[config.mk]
export PLATFORM = asap7
export DESIGN_NAME = pico_intc_flat
export DESIGN_NICKNAME = d
export VERILOG_FILES = /design/src/rtl/pico_pkg.sv /design/src/rtl/pico_intc_if.sv /design/src/rtl/pico_intc_chan.sv /design/src/rtl/pico_intc.sv /design/src/flat_wrapper.sv
export SDC_FILE = /design/constraint.sdc
export NUM_CORES = 1
export LEC_CHECK = 0
export BUFFER_PORTS_ARGS = -buffer_cell BUFx2_ASAP7_75t_R
export CAP_MARGIN = 15
export CORE_ASPECT_RATIO = 1.25
export CORE_UTILIZATION = 40
export CORNER = TC
export CTS_CLUSTER_DIAMETER = 8
export DETAILED_ROUTE_END_ITERATION = 10
export GPL_ROUTABILITY_DRIVEN = 0
export MAX_ROUTING_LAYER = M5
export PLACE_DENSITY = 0.6
export SETUP_SLACK_MARGIN = 15.0
export SKIP_CTS_REPAIR_TIMING = 1
export SLEW_MARGIN = 5
export SYNTH_ARGS = -nofsm -noshare
export SYNTH_HDL_FRONTEND = slang
export SYNTH_HIERARCHICAL = 1
export SYNTH_MINIMUM_KEEP_SIZE = 0
export SYNTH_SLANG_ARGS = --single-unit
export TNS_END_PERCENT = 20
[constraint.sdc]
# times in ps, capacitances in fF
create_clock -name clk_i -period 260 [get_ports clk_i]
set_clock_uncertainty 20 [all_clocks]
set_input_delay 39 -clock clk_i [delete_from_list [all_inputs] [get_ports clk_i]]
set_output_delay 39 -clock clk_i [all_outputs]
set_load 10 [all_outputs]
[src/rtl/pico_pkg.sv]
// pico_pkg: shared pico core types.
// Holds the interrupt controller FSM states and its configuration register selects.
package pico_pkg;

  typedef enum logic [1:0] {
    INTC_IDLE,
    INTC_REQ,
    INTC_SERVICE
  } intc_state_t;

  localparam logic [1:0] CFG_SEL_MASK = 2'd0;
  localparam logic [1:0] CFG_SEL_MODE = 2'd1;
  localparam logic [1:0] CFG_SEL_POL  = 2'd2;

endpackage

[src/rtl/pico_intc_if.sv]
// pico_intc_if: configuration bus and core-side handshake of the interrupt controller.
// The master modport is the core side; the slave modport is pico_intc.
interface pico_intc_if #(
  parameter int N_IRQ = 4,
  parameter int VEC_W = 8
);
  logic             cfg_we_i;
  logic [1:0]       cfg_sel_i;
  logic [N_IRQ-1:0] cfg_data_i;
  logic             wfi_i;
  logic             irq_ack_i;
  logic             eoi_i;
  logic             irq_req_o;
  logic [VEC_W-1:0] irq_vec_o;
  logic             wake_o;
  logic [N_IRQ-1:0] pending_o;

  modport master (
    output cfg_we_i, cfg_sel_i, cfg_data_i, wfi_i, irq_ack_i, eoi_i,
    input  irq_req_o, irq_vec_o, wake_o, pending_o
  );

  modport slave (
    input  cfg_we_i, cfg_sel_i, cfg_data_i, wfi_i, irq_ack_i, eoi_i,
    output irq_req_o, irq_vec_o, wake_o, pending_o
  );
endinterface

[src/rtl/pico_intc_chan.sv]
// pico_intc_chan: one interrupt channel.
// Optional 2-flop synchroniser (PICO_INTC_SYNC_EN), polarity XOR, edge register, pending flop.
// Level mode shows the registered active level; edge mode latches rises until cleared.
module pico_intc_chan (
  input  logic clk_i,
  input  logic n_rst_i,
  input  logic irq,
  input  logic mode,
  input  logic pol,
  input  logic clr,
  output logic pending
);
  logic irq_s, act, act_q, pend_q;

`ifdef PICO_INTC_SYNC_EN
  logic [1:0] sync_q;

  // two-flop synchroniser for asynchronous sources
  always_ff @(posedge clk_i or negedge n_rst_i)
    if (!n_rst_i) sync_q <= '0;
    else          sync_q <= {sync_q[0], irq};

  assign irq_s = sync_q[1];
`else
  assign irq_s = irq;
`endif

  assign act = irq_s ^ pol;

  // edge register and edge pending flop; a rise wins over a same-cycle clear
  always_ff @(posedge clk_i or negedge n_rst_i)
    if (!n_rst_i) begin
      act_q  <= 1'b0;
      pend_q <= 1'b0;
    end else begin
      act_q  <= act;
      pend_q <= (pend_q & ~clr) | (act & ~act_q);
    end

  assign pending = mode ? act_q : pend_q;
endmodule

[src/rtl/pico_intc.sv]
// pico_intc: N_IRQ-channel interrupt controller with fixed-priority arbiter,
// req/ack/eoi handshake and WFI wake. Define PICO_INTC_SYNC_EN to synchronise irq_i.
module pico_intc
  import pico_pkg::*;
#(
  parameter int N_IRQ    = 4,
  parameter int VEC_W    = 8,
  parameter int VEC_BASE = 0
) (
  input  logic             clk_i,
  input  logic             n_rst_i,
  input  logic [N_IRQ-1:0] irq_i,
  pico_intc_if.slave       bus
);
  localparam int IDX_W = (N_IRQ > 1) ? $clog2(N_IRQ) : 1;

  typedef struct packed {
    logic [IDX_W-1:0] win;
    logic [VEC_W-1:0] vec;
  } req_t;

  logic [N_IRQ-1:0] mask_q, mode_q, pol_q, pend, clr, cand;
  intc_state_t      st_q, st_d;
  req_t             lat_q, lat_d, arb;

  // configuration registers; reserved select is dropped
  always_ff @(posedge clk_i or negedge n_rst_i)
    if (!n_rst_i) begin
      mask_q <= '0;
      mode_q <= '0;
      pol_q  <= '0;
    end else if (bus.cfg_we_i) begin
      case (bus.cfg_sel_i)
        CFG_SEL_MASK: mask_q <= bus.cfg_data_i;
        CFG_SEL_MODE: mode_q <= bus.cfg_data_i;
        CFG_SEL_POL:  pol_q  <= bus.cfg_data_i;
        default: ;
      endcase
    end

  for (genvar i = 0; i < N_IRQ; i++) begin : g_chan
    pico_intc_chan u_chan (
      .clk_i   (clk_i),
      .n_rst_i (n_rst_i),
      .irq     (irq_i[i]),
      .mode    (mode_q[i]),
      .pol     (pol_q[i]),
      .clr     (clr[i]),
      .pending (pend[i])
    );
  end

  assign cand = pend & mask_q;

  // fixed priority: lowest unmasked pending index wins
  always_comb begin
    arb.win = '0;
    for (int i = N_IRQ - 1; i >= 0; i--)
      if (cand[i]) arb.win = IDX_W'(i);
    arb.vec = VEC_W'(VEC_BASE) + VEC_W'(arb.win);
  end

  // handshake FSM; the latched request stays frozen until eoi
  always_comb begin
    st_d  = st_q;
    lat_d = lat_q;
    clr   = '0;
    case (st_q)
      INTC_IDLE:
        if (|cand) begin
          st_d  = INTC_REQ;
          lat_d = arb;
        end
      INTC_REQ:
        if (bus.irq_ack_i) begin
          st_d           = INTC_SERVICE;
          clr[lat_q.win] = ~mode_q[lat_q.win];
        end
      INTC_SERVICE:
        if (bus.eoi_i) st_d = INTC_IDLE;
      default: st_d = INTC_IDLE;
    endcase
  end

  // state and latched request registers
  always_ff @(posedge clk_i or negedge n_rst_i)
    if (!n_rst_i) begin
      st_q  <= INTC_IDLE;
      lat_q <= '0;
    end else begin
      st_q  <= st_d;
      lat_q <= lat_d;
    end

  assign bus.irq_req_o = (st_q == INTC_REQ);
  assign bus.irq_vec_o = (st_q == INTC_IDLE) ? '0 : lat_q.vec;
  assign bus.wake_o    = bus.wfi_i & (|cand);
  assign bus.pending_o = pend;
endmodule

[src/flat_wrapper.sv]
// flat-port wrapper written by rule: the top's interface ports become plain ports
module pico_intc_flat import pico_pkg::*;
#(
  parameter int N_IRQ    = 4,
  parameter int VEC_W    = 8,
  parameter int VEC_BASE = 0
)
  (clk_i, n_rst_i, irq_i, bus_cfg_we_i, bus_cfg_sel_i, bus_cfg_data_i, bus_wfi_i, bus_irq_ack_i, bus_eoi_i, bus_irq_req_o, bus_irq_vec_o, bus_wake_o, bus_pending_o);
  pico_intc_if #(.N_IRQ(N_IRQ), .VEC_W(VEC_W)) bus_i ();
  input  logic clk_i;
  input  logic n_rst_i;
  input  logic [N_IRQ-1:0] irq_i;
  input wire logic [$bits(bus_i.cfg_we_i)-1:0] bus_cfg_we_i;
  input wire logic [$bits(bus_i.cfg_sel_i)-1:0] bus_cfg_sel_i;
  input wire logic [$bits(bus_i.cfg_data_i)-1:0] bus_cfg_data_i;
  input wire logic [$bits(bus_i.wfi_i)-1:0] bus_wfi_i;
  input wire logic [$bits(bus_i.irq_ack_i)-1:0] bus_irq_ack_i;
  input wire logic [$bits(bus_i.eoi_i)-1:0] bus_eoi_i;
  output wire logic [$bits(bus_i.irq_req_o)-1:0] bus_irq_req_o;
  output wire logic [$bits(bus_i.irq_vec_o)-1:0] bus_irq_vec_o;
  output wire logic [$bits(bus_i.wake_o)-1:0] bus_wake_o;
  output wire logic [$bits(bus_i.pending_o)-1:0] bus_pending_o;
  assign bus_i.cfg_we_i = bus_cfg_we_i;
  assign bus_i.cfg_sel_i = bus_cfg_sel_i;
  assign bus_i.cfg_data_i = bus_cfg_data_i;
  assign bus_i.wfi_i = bus_wfi_i;
  assign bus_i.irq_ack_i = bus_irq_ack_i;
  assign bus_i.eoi_i = bus_eoi_i;
  assign bus_irq_req_o = bus_i.irq_req_o;
  assign bus_irq_vec_o = bus_i.irq_vec_o;
  assign bus_wake_o = bus_i.wake_o;
  assign bus_pending_o = bus_i.pending_o;
  pico_intc #(.N_IRQ(N_IRQ), .VEC_W(VEC_W), .VEC_BASE(VEC_BASE)) u_core (.clk_i(clk_i), .n_rst_i(n_rst_i), .irq_i(irq_i), .bus(bus_i));
endmodule
==> results of run 1 <==
-- report_power, final --
part / switching [uW] / internal (uW)
clock: 30.0 / 12.1
sequential: 25.1 / 137
combinational: 142 / 105
total: 197 / 254
-- kinds of logic after synthesis --
family / Yosys count / synth area share
other cells: 6 / 0.0144
xor+xnor: 4 / 0.0353
simple gates: 32 / 0.160
buf+inv: 35 / 0.110
flops: 24 / 0.500
compound gates: 30 / 0.180
-- through the flow --
| step | area (um2) | TNS [ps] |
|---|---|---|
| floorplan | 19.2 | -10.5 |
| detailed placement | 22.3 | 0 |
| global placement | 22.3 | 0 |
| global route | 24.1 | -121 |
| CTS | 22.5 | -161 |
| finish | 24.1 | -73.1 |
-- layer usage --
| layer | share of wire | track usage |
|---|---|---|
| M5 | 0.028 | 0.0213 |
| M4 | 0.038 | 0.0133 |
| M6 | 0 | - |
| M3 | 0.53 | 0.121 |
| M2 | 0.40 | 0.108 |
| M7 | 0 | - |
-- sequential cells by signal, indices dropped and copies added (netlist names) --
| signal | cells |
|---|---|
| u_core/st_q | 2 |
| u_core/g_chan.u_chan/act_q | 4 |
| u_core/mode_q | 4 |
| u_core/pol_q | 4 |
| u_core/mask_q | 4 |
| u_core/g_chan.u_chan/pend_q | 4 |
| u_core/lat_q | 2 |
-- Yosys cell counts --
cell          n
TIEHIx1       5
AO21x1       13
OA21x2        5
OA211x2       1
AOI22x1       1
AOI21x1       2
AND4x1        8
BUFx2         6
AO22x1        1
XOR2x2        4
INVx1        21
AO32x1        1
INVx2         6
AO22x2        6
AND3x1        3
BUFx6f        2
NAND2x1       6
AND2x2        2
NOR2x1       11
OR3x1         2
TIELOx1       1
DFFASRHQNx1  24
-- cells in the final DEF (no fill, tap or decap), drive strengths merged, types with 2 or more instances in the layout --
| cell | count |
|---|---|
| AND2 | 2 |
| AND3 | 3 |
| AND4 | 8 |
| AO21 | 13 |
| AO22 | 7 |
| AOI21 | 2 |
| BUF | 46 |
| DFFASRHQN | 24 |
| INV | 27 |
| NAND2 | 6 |
| NOR2 | 11 |
| OA21 | 5 |
| OR3 | 2 |
| TIEHI | 24 |
| TIELO | 6 |
| XOR2 | 4 |
-- critical path, cell delays in order, from the launching register on --
cell and delay, ps:
DFFASRHQNx1 67, INVx1 18, NAND2x1 10, OA21x2 20, AO22x2 31, OA21x2 26
BUFx6f 22
-- worst max path at each step --
stage                            end  slack (ps)  depth (start not counted)
after floorplan           bus_wake_o         -10                          5
after global placement    bus_wake_o           7                          6
after detailed placement  bus_wake_o           6                          6
after CTS                 bus_wake_o         -55                          6
after global routing      bus_wake_o         -51                          6
final                     bus_wake_o         -42                          6
-- cell type report --
cell class / instances / area (um2) / area share
Tap cell: 54 / 1.57 / 0.0654
Multi-Input combinational cell: 66 / 6.94 / 0.288
Clock buffer: 3 / 0.219 / 0.00909
Tie cell: 30 / 1.31 / 0.0545
Timing Repair Buffer: 43 / 3.66 / 0.152
Inverter: 27 / 1.27 / 0.0527
Sequential cell: 24 / 9.10 / 0.378
==> flow_metrics.env, run 1 <==
export IMPL_cts_made_buffers=3
export IMPL_die_width_um=8.03
export IMPL_critPathMaxFanout=3
export IMPL_grt_pass1_vias=1217
export IMPL_worstSetupPathType="reg -> out"
export IMPL_clock_root_buffer="BUFx2"
export IMPL_outcome="finished, violations left"
export IMPL_row_count=27
export IMPL_m4_length_um=12
export IMPL_crit_start="u_core/mode_q[0]"
export IMPL_dp_cells=230
export IMPL_worst_r2r_endpoint="u_core/g_chan[3].u_chan/pend_q"
export IMPL_peakVddDrop_mv=3.15
export IMPL_portBuffers=23
export IMPL_grt_overflow=0
export IMPL_fillers=271
export IMPL_ant_nets=0
export IMPL_rsz0062_at_grt="true"
export IMPL_cts_tree="built"
export IMPL_synth_avg_cell_area_um2=0.139
export IMPL_ys_seq_area_frac=0.500
export IMPL_synth_top_area_cell="DFFASRHQNx1"
export IMPL_whs_ps=0.486
export IMPL_cts_sinks=24
export IMPL_cts_max_path_buffers=2
export IMPL_synthDistinctLibCells=22
export IMPL_hpwl_um=258
export IMPL_wl_per_cell_um=1.29
export IMPL_critical_path_endpoint_type="output port"
export IMPL_drtIter0Drc=13
export IMPL_track_usage=0.0708
export IMPL_yosysTopAreaCellShare=0.500
export IMPL_hold_violations=0
export IMPL_arrival_ps=243
export IMPL_max_cap_viol_count=0
export IMPL_reg2reg_slack_ps=23
export IMPL_synthTopCellsByArea="DFFASRHQNx1, AO21x1, NOR2x1"
export IMPL_h_tree_depth=1
export IMPL_m3WireLength_um=169
export IMPL_fin_ws_ps=-42.4
export IMPL_ys_warn_count=37
export IMPL_violations="negative setup slack"
export IMPL_p_leak_uw=0.0153
export IMPL_vias_per_cell=4.98
export IMPL_hp_class="in -> async"
export IMPL_fin_crit_sh=1.16
export IMPL_critical_path_startpoint_type="register"
export IMPL_p_per_area_mw_per_mm2=18800
export IMPL_yosys_register_bits=24
export IMPL_wirelength_um=318
export IMPL_clk_latency_ps=48
export IMPL_drive_above_1_share=0.368
export IMPL_syn_inst=131
export IMPL_grt_max_degree=25
export IMPL_fmax_ghz=3.31
export IMPL_layout_cells_non_filler=247
export IMPL_synthesis_area_um2=18.2
export IMPL_boundaryPins=30
export IMPL_vias=1229
export IMPL_fin_util=0.551
export IMPL_setup_violations=6
export IMPL_antenna_cells=0
export IMPL_drc=0
export IMPL_place_ws_ps=5.72
export IMPL_required_ps=201
export IMPL_reg2regPathDepth=5
export IMPL_wl_m2_um=127
export IMPL_fin_nets=211
export IMPL_core_region_area_um2=43.7
export IMPL_die_height_um=9.54
export IMPL_r2r_start="u_core/st_q[0]"
export IMPL_die_area_um2=76.6
export IMPL_initial_core_util=0.416
export IMPL_syn2layout_area_growth_pct=32.4
export IMPL_first_pass_iters=2
export IMPL_worst_pin_slew_ps=101
export IMPL_slew_headroom=0.683
export IMPL_grt_pass1_wl_um=528
export IMPL_period_needed_ps=302
export IMPL_power_uw=452
export IMPL_slew_violations=0
export IMPL_clk_pin_slew_worst_paths_ps=37
(Power assumes the default switching activity.)
==> run 2: changes to the inputs <==
CORE_UTILIZATION = 54   (was 40)
PLACE_DENSITY = 0.77   (was 0.6)
==> run 2 against run 1 <==
Net effect: the flow still finishes with violations (negative setup slack); hold slack gained 3.8 ps; count of clock-buffer cells in the layout is the same; first-iteration DRC count grew 130%; via count grew 2.6%; power grew 0.92%; core utilization grew 20 points; routed wire length grew 0.63%; clock power is essentially flat; sequential cell count is the same; register-to-register slack is essentially flat; critical path type unchanged.
==> flow_metrics.env, run 2 (synthesized netlist as in run 1, its figures left out) <==
export IMPL_critPathMaxFanout=3
export IMPL_die_height_um=8.49
export IMPL_wl_per_cell_um=1.34
export IMPL_critical_path_startpoint_type="register"
export IMPL_syn2layout_area_growth_pct=31.0
export IMPL_min_path_cells=3
export IMPL_h_tree_depth=1
export IMPL_grt_pass1_wl_um=477
export IMPL_slew_violations=0
export IMPL_cts_made_buffers=3
export IMPL_fin_nets=211
export IMPL_cts_max_path_buffers=2
export IMPL_place_ws_ps=1.01
export IMPL_violations="negative setup slack"
export IMPL_track_usage=0.0823
export IMPL_drc=0
export IMPL_period_needed_ps=306
export IMPL_final_common_cell="BUFx2"
export IMPL_core_region_area_um2=31.9
export IMPL_m2_usage=0.135
export IMPL_grt_overflow=0
export IMPL_layout_common_cells="BUFx2, DFFASRHQNx1, TIEHIx1"
export IMPL_crit_path_cell_trace="INVx1 > NAND2x1 > OA21x2 > AO22x2 > OA21x2 > BUFx6f"
export IMPL_drtIter0Drc=30
export IMPL_clk_latency_ps=47
export IMPL_clock_root_buffer="BUFx2"
export IMPL_fin_ws_ps=-45.8
export IMPL_peakVddDrop_mv=13.2
export IMPL_slew_headroom=0.681
export IMPL_p_leak_uw=0.0152
export IMPL_antenna_cells=0
export IMPL_worstSetupPathType="reg -> out"
export IMPL_boundaryPins=30
export IMPL_hold_violations=0
export IMPL_fillers=170
export IMPL_drive_above_1_share=0.373
export IMPL_wl_m2_um=112
export IMPL_required_ps=201
export IMPL_fin_crit_sh=1.18
export IMPL_rsz0062_at_grt="true"
export IMPL_vias_per_cell=5.28
export IMPL_crit_slowest_cell="DFFASRHQNx1"
export IMPL_outcome="finished, violations left"
export IMPL_die_area_um2=61.0
export IMPL_hpwl_um=246
export IMPL_wirelength_um=320
export IMPL_globalRoutem3Util=0.130
export IMPL_row_count=23
export IMPL_worst_pin_slew_ps=102
export IMPL_grt_busiest_layer="M2"
export IMPL_p_per_area_mw_per_mm2=19100
export IMPL_grt_max_degree=25
export IMPL_ant_nets=0
export IMPL_cts_tree="built"
export IMPL_seq_area_um2=9.10
export IMPL_first_pass_iters=2
export IMPL_m4_length_um=22
export IMPL_grtUsagem4=0.0118
export IMPL_die_width_um=7.19
export IMPL_initial_core_util=0.571
export IMPL_reg2regPathDepth=6
export IMPL_path_common_cell="OA21x2"
export IMPL_critical_path_endpoint_type="output port"
export IMPL_vias=1261
export IMPL_setup_violations=6
export IMPL_m3WireLength_um=169
export IMPL_layout_cells_non_filler=239
export IMPL_max_cap_viol_count=0
export IMPL_grt_pass1_vias=1133
export IMPL_crit_path_max_incr_delay_ps=69
export IMPL_portBuffers=23
export IMPL_power_uw=456
export IMPL_multi_input_comb_area_um2=6.94
export IMPL_hp_class="in -> reg"
export IMPL_dp_cells=221
export IMPL_whs_ps=4.27
export IMPL_fin_util=0.748
export IMPL_arrival_ps=247
export IMPL_fmax_ghz=3.27
export IMPL_clk_pin_slew_worst_paths_ps=37
export IMPL_cts_sinks=24
run 2: changes by cell type in the layout (fill, tap and decap cells not counted):
| cell | previous run | this run |
|---|---|---|
| BUFx3 | 8 | 9 |
| BUFx4f | 1 | 0 |
| INVx1 | 21 | 20 |
| INVx2 | 6 | 7 |
run 2: through the flow:
stage | cell area, um2 | setup TNS [ps]
finish | 23.8 | -86.5
CTS | 22.2 | -154
detailed placement | 22.0 | 0
floorplan | 19.2 | -10.5
global placement | 22.0 | 0
global route | 23.8 | -130
run 2: final timing paths:
check	start	end	slack, ps
worst max-delay path	u_core/mode_q[3]	bus_wake_o	-46
worst min-delay path	bus_cfg_we_i	u_core/mask_q[2]	4
worst max register to register	u_core/mode_q[1]	u_core/st_q[0]	23
worst min register to register	u_core/g_chan[3].u_chan/act_q	u_core/g_chan[3].u_chan/pend_q	47
max in group asynchronous	n_rst_i	u_core/mode_q[2]	182
min in group asynchronous	n_rst_i	u_core/st_q[0]	11
run 2: final cells by class:
type                    instances  area share
clock buffers                   3     0.00918
inverters                      27      0.0539
multi-input cells              66       0.291
flip-flops and latches         24       0.382
well taps                      46      0.0563
tie cells                      30      0.0551
repair buffers                 43       0.152
run 2: worst max-delay path, delay by kind of cell (launching register included):
family                 cells  cell delay [ps]
AO/OA/AOI/OAI              3               78
flip-flops                 1               69
buffers and inverters      2               41
AND/OR/NAND/NOR            1               10
run 2: per-layer routing:
layer / part of all wire / vias up
M7: 0 / -
M6: 0 / 0
M5: 0.050 / 0
M4: 0.069 / 15
M3: 0.53 / 55
M2: 0.35 / 683
M1: - / 508
run 2: report_power, final:
part           switching [uW]  internal (uW)  leakage [uW]
registers                26.3            137       0.00428
logic                     145            106        0.0108
clock network            29.9           12.1      0.000205
==> run 3: changes to the inputs <==
GPL_TIMING_DRIVEN = 0   (was unset)
==> run 3 against run 2 <==
Net effect: the flow still finishes with violations (negative setup slack); non-clock buffer count up 6; largest cell class unchanged; first-iteration DRC count down 10%; die area unchanged.
==> flow_metrics.env, run 3 (synthesized netlist as in run 1, its figures left out) <==
export IMPL_outcome="finished, violations left"
export IMPL_violations="negative setup slack"
export IMPL_tns_ps=-76.0
export IMPL_grt_pass1_vias=1160
export IMPL_drtIter0Drc=27
export IMPL_critical_path_startpoint_type="register"
export IMPL_p_comb_frac=0.548
export IMPL_fmax_ghz=3.24
export IMPL_layout_cells_non_filler=245
export IMPL_grtUsagem4=0.0104
export IMPL_setup_violations=5
export IMPL_boundaryPins=30
export IMPL_worst_pin_slew_ps=105
export IMPL_initial_core_util=0.571
export IMPL_antenna_cells=0
export IMPL_grt_overflow=0
export IMPL_grt_max_degree=25
export IMPL_fillers=176
export IMPL_fin_nets=217
export IMPL_fin_crit_sh=1.19
export IMPL_final_common_cell="BUFx2"
export IMPL_intPower_uw=257
export IMPL_seqPwrFrac=0.359
export IMPL_drc=0
export IMPL_wl_per_cell_um=1.29
export IMPL_die_width_um=7.19
export IMPL_grt_busiest_layer="M2"
export IMPL_vias=1302
export IMPL_cts_tree="built"
export IMPL_clk_pin_slew_worst_paths_ps=37
export IMPL_grt_pass1_wl_um=498
export IMPL_m2_usage=0.139
export IMPL_clockPowerShare=0.093
export IMPL_die_area_um2=61.0
export IMPL_max_cap_viol_count=0
export IMPL_portBuffers=23
export IMPL_critPathMaxFanout=3
export IMPL_track_usage=0.0848
export IMPL_core_region_area_um2=31.9
export IMPL_clk_latency_ps=48
export IMPL_p_leak_uw=0.0166
export IMPL_hp_class="in -> reg"
export IMPL_hold_violations=0
export IMPL_arrival_ps=250
export IMPL_h_tree_depth=1
export IMPL_p_per_area_mw_per_mm2=18700
export IMPL_rsz0062_at_grt="true"
export IMPL_row_count=23
export IMPL_syn2layout_area_growth_pct=34.5
export IMPL_hpwl_um=245
export IMPL_required_ps=201
export IMPL_slew_headroom=0.671
export IMPL_cts_sinks=24
export IMPL_wirelength_um=317
export IMPL_dp_cells=224
export IMPL_slew_violations=0
export IMPL_power_net_switching_uw=200
export IMPL_peakVddDrop_mv=12.6
export IMPL_cts_max_path_buffers=2
export IMPL_period_needed_ps=309
export IMPL_drive_above_1_share=0.392
export IMPL_worstSetupPathType="reg -> out"
export IMPL_cts_made_buffers=3
export IMPL_vias_per_cell=5.31
export IMPL_critical_path_endpoint_type="output port"
export IMPL_place_ws_ps=-12.4
export IMPL_clock_root_buffer="BUFx2"
export IMPL_die_height_um=8.49
export IMPL_layout_common_cells="BUFx2, DFFASRHQNx1, TIEHIx1"
export IMPL_globalRoutem3Util=0.135
export IMPL_first_pass_iters=2
export IMPL_switching_share=0.438
export IMPL_fin_ws_ps=-49.1
export IMPL_ant_nets=0
## run 3: cell types whose count changed in the layout (fill, tap and decap cells not counted), sizes merged
cell  change
BUF       +6
## run 3: cell type report
class / count / area, um2 / area share
multi-input cells: 66 / 6.94 / 0.284
tie cells: 30 / 1.31 / 0.0537
well taps: 46 / 1.34 / 0.0549
clock buffers: 3 / 0.219 / 0.00894
flip-flops and latches: 24 / 9.10 / 0.372
plain buffers: 8 / 0.729 / 0.0298
inverters: 27 / 1.28 / 0.0525
repair buffers: 41 / 3.53 / 0.144
## run 3: worst paths after layout
path / from / to / slack [ps] / depth (start not counted)
worst max-delay path: u_core/mode_q[3] / bus_wake_o / -49 / 6
worst min-delay path: bus_cfg_we_i / u_core/mask_q[3] / 4 / 3
worst max register to register: u_core/mode_q[2] / u_core/st_q[0] / 3 / 7
worst min register to register: u_core/g_chan[0].u_chan/act_q / u_core/g_chan[0].u_chan/pend_q / 47 / 1
max in group asynchronous: n_rst_i / u_core/g_chan[2].u_chan/pend_q / 181 / 3
min in group asynchronous: n_rst_i / u_core/g_chan[3].u_chan/pend_q / 9 / 3
## run 3: layer usage
layer / up-vias / wire length, um
M1: 520 / -
M2: 690 / 110
M3: 77 / 166
M4: 15 / 24
M5: 0 / 15
M6: 0 / 0
M7: - / 0
## run 3: power groups by stage
stage / clock network [uW] / logic, uW / registers, uW
3_5_place_dp: 0 / 211 / 166
5_1_grt: 46.1 / 259 / 166
6_report: 42.5 / 250 / 164
4_1_cts: 42.3 / 212 / 163
2_1_floorplan: 0 / 177 / 162
3_3_place_gp: 0 / 209 / 165
## run 3: through the flow
stage               instance area, um2  hold WS (ps)   util  total power, uW
finish                            24.5          3.92  0.768              457
global route                      24.5          1.63  0.768              470
CTS                               22.5         -20.1  0.705              417
detailed placement                22.2          38.8  0.698              377
global placement                  22.2          38.1  0.698              375
floorplan                         19.2         -2.16      -              340
## run 3: worst max-delay path, cell delays in order (launching register included)
cell and delay (ps):
DFFASRHQNx1 74, INVx1 20, NAND2x1 10, OA21x2 21
AO22x2 28, OA21x2 25, BUFx6f 23
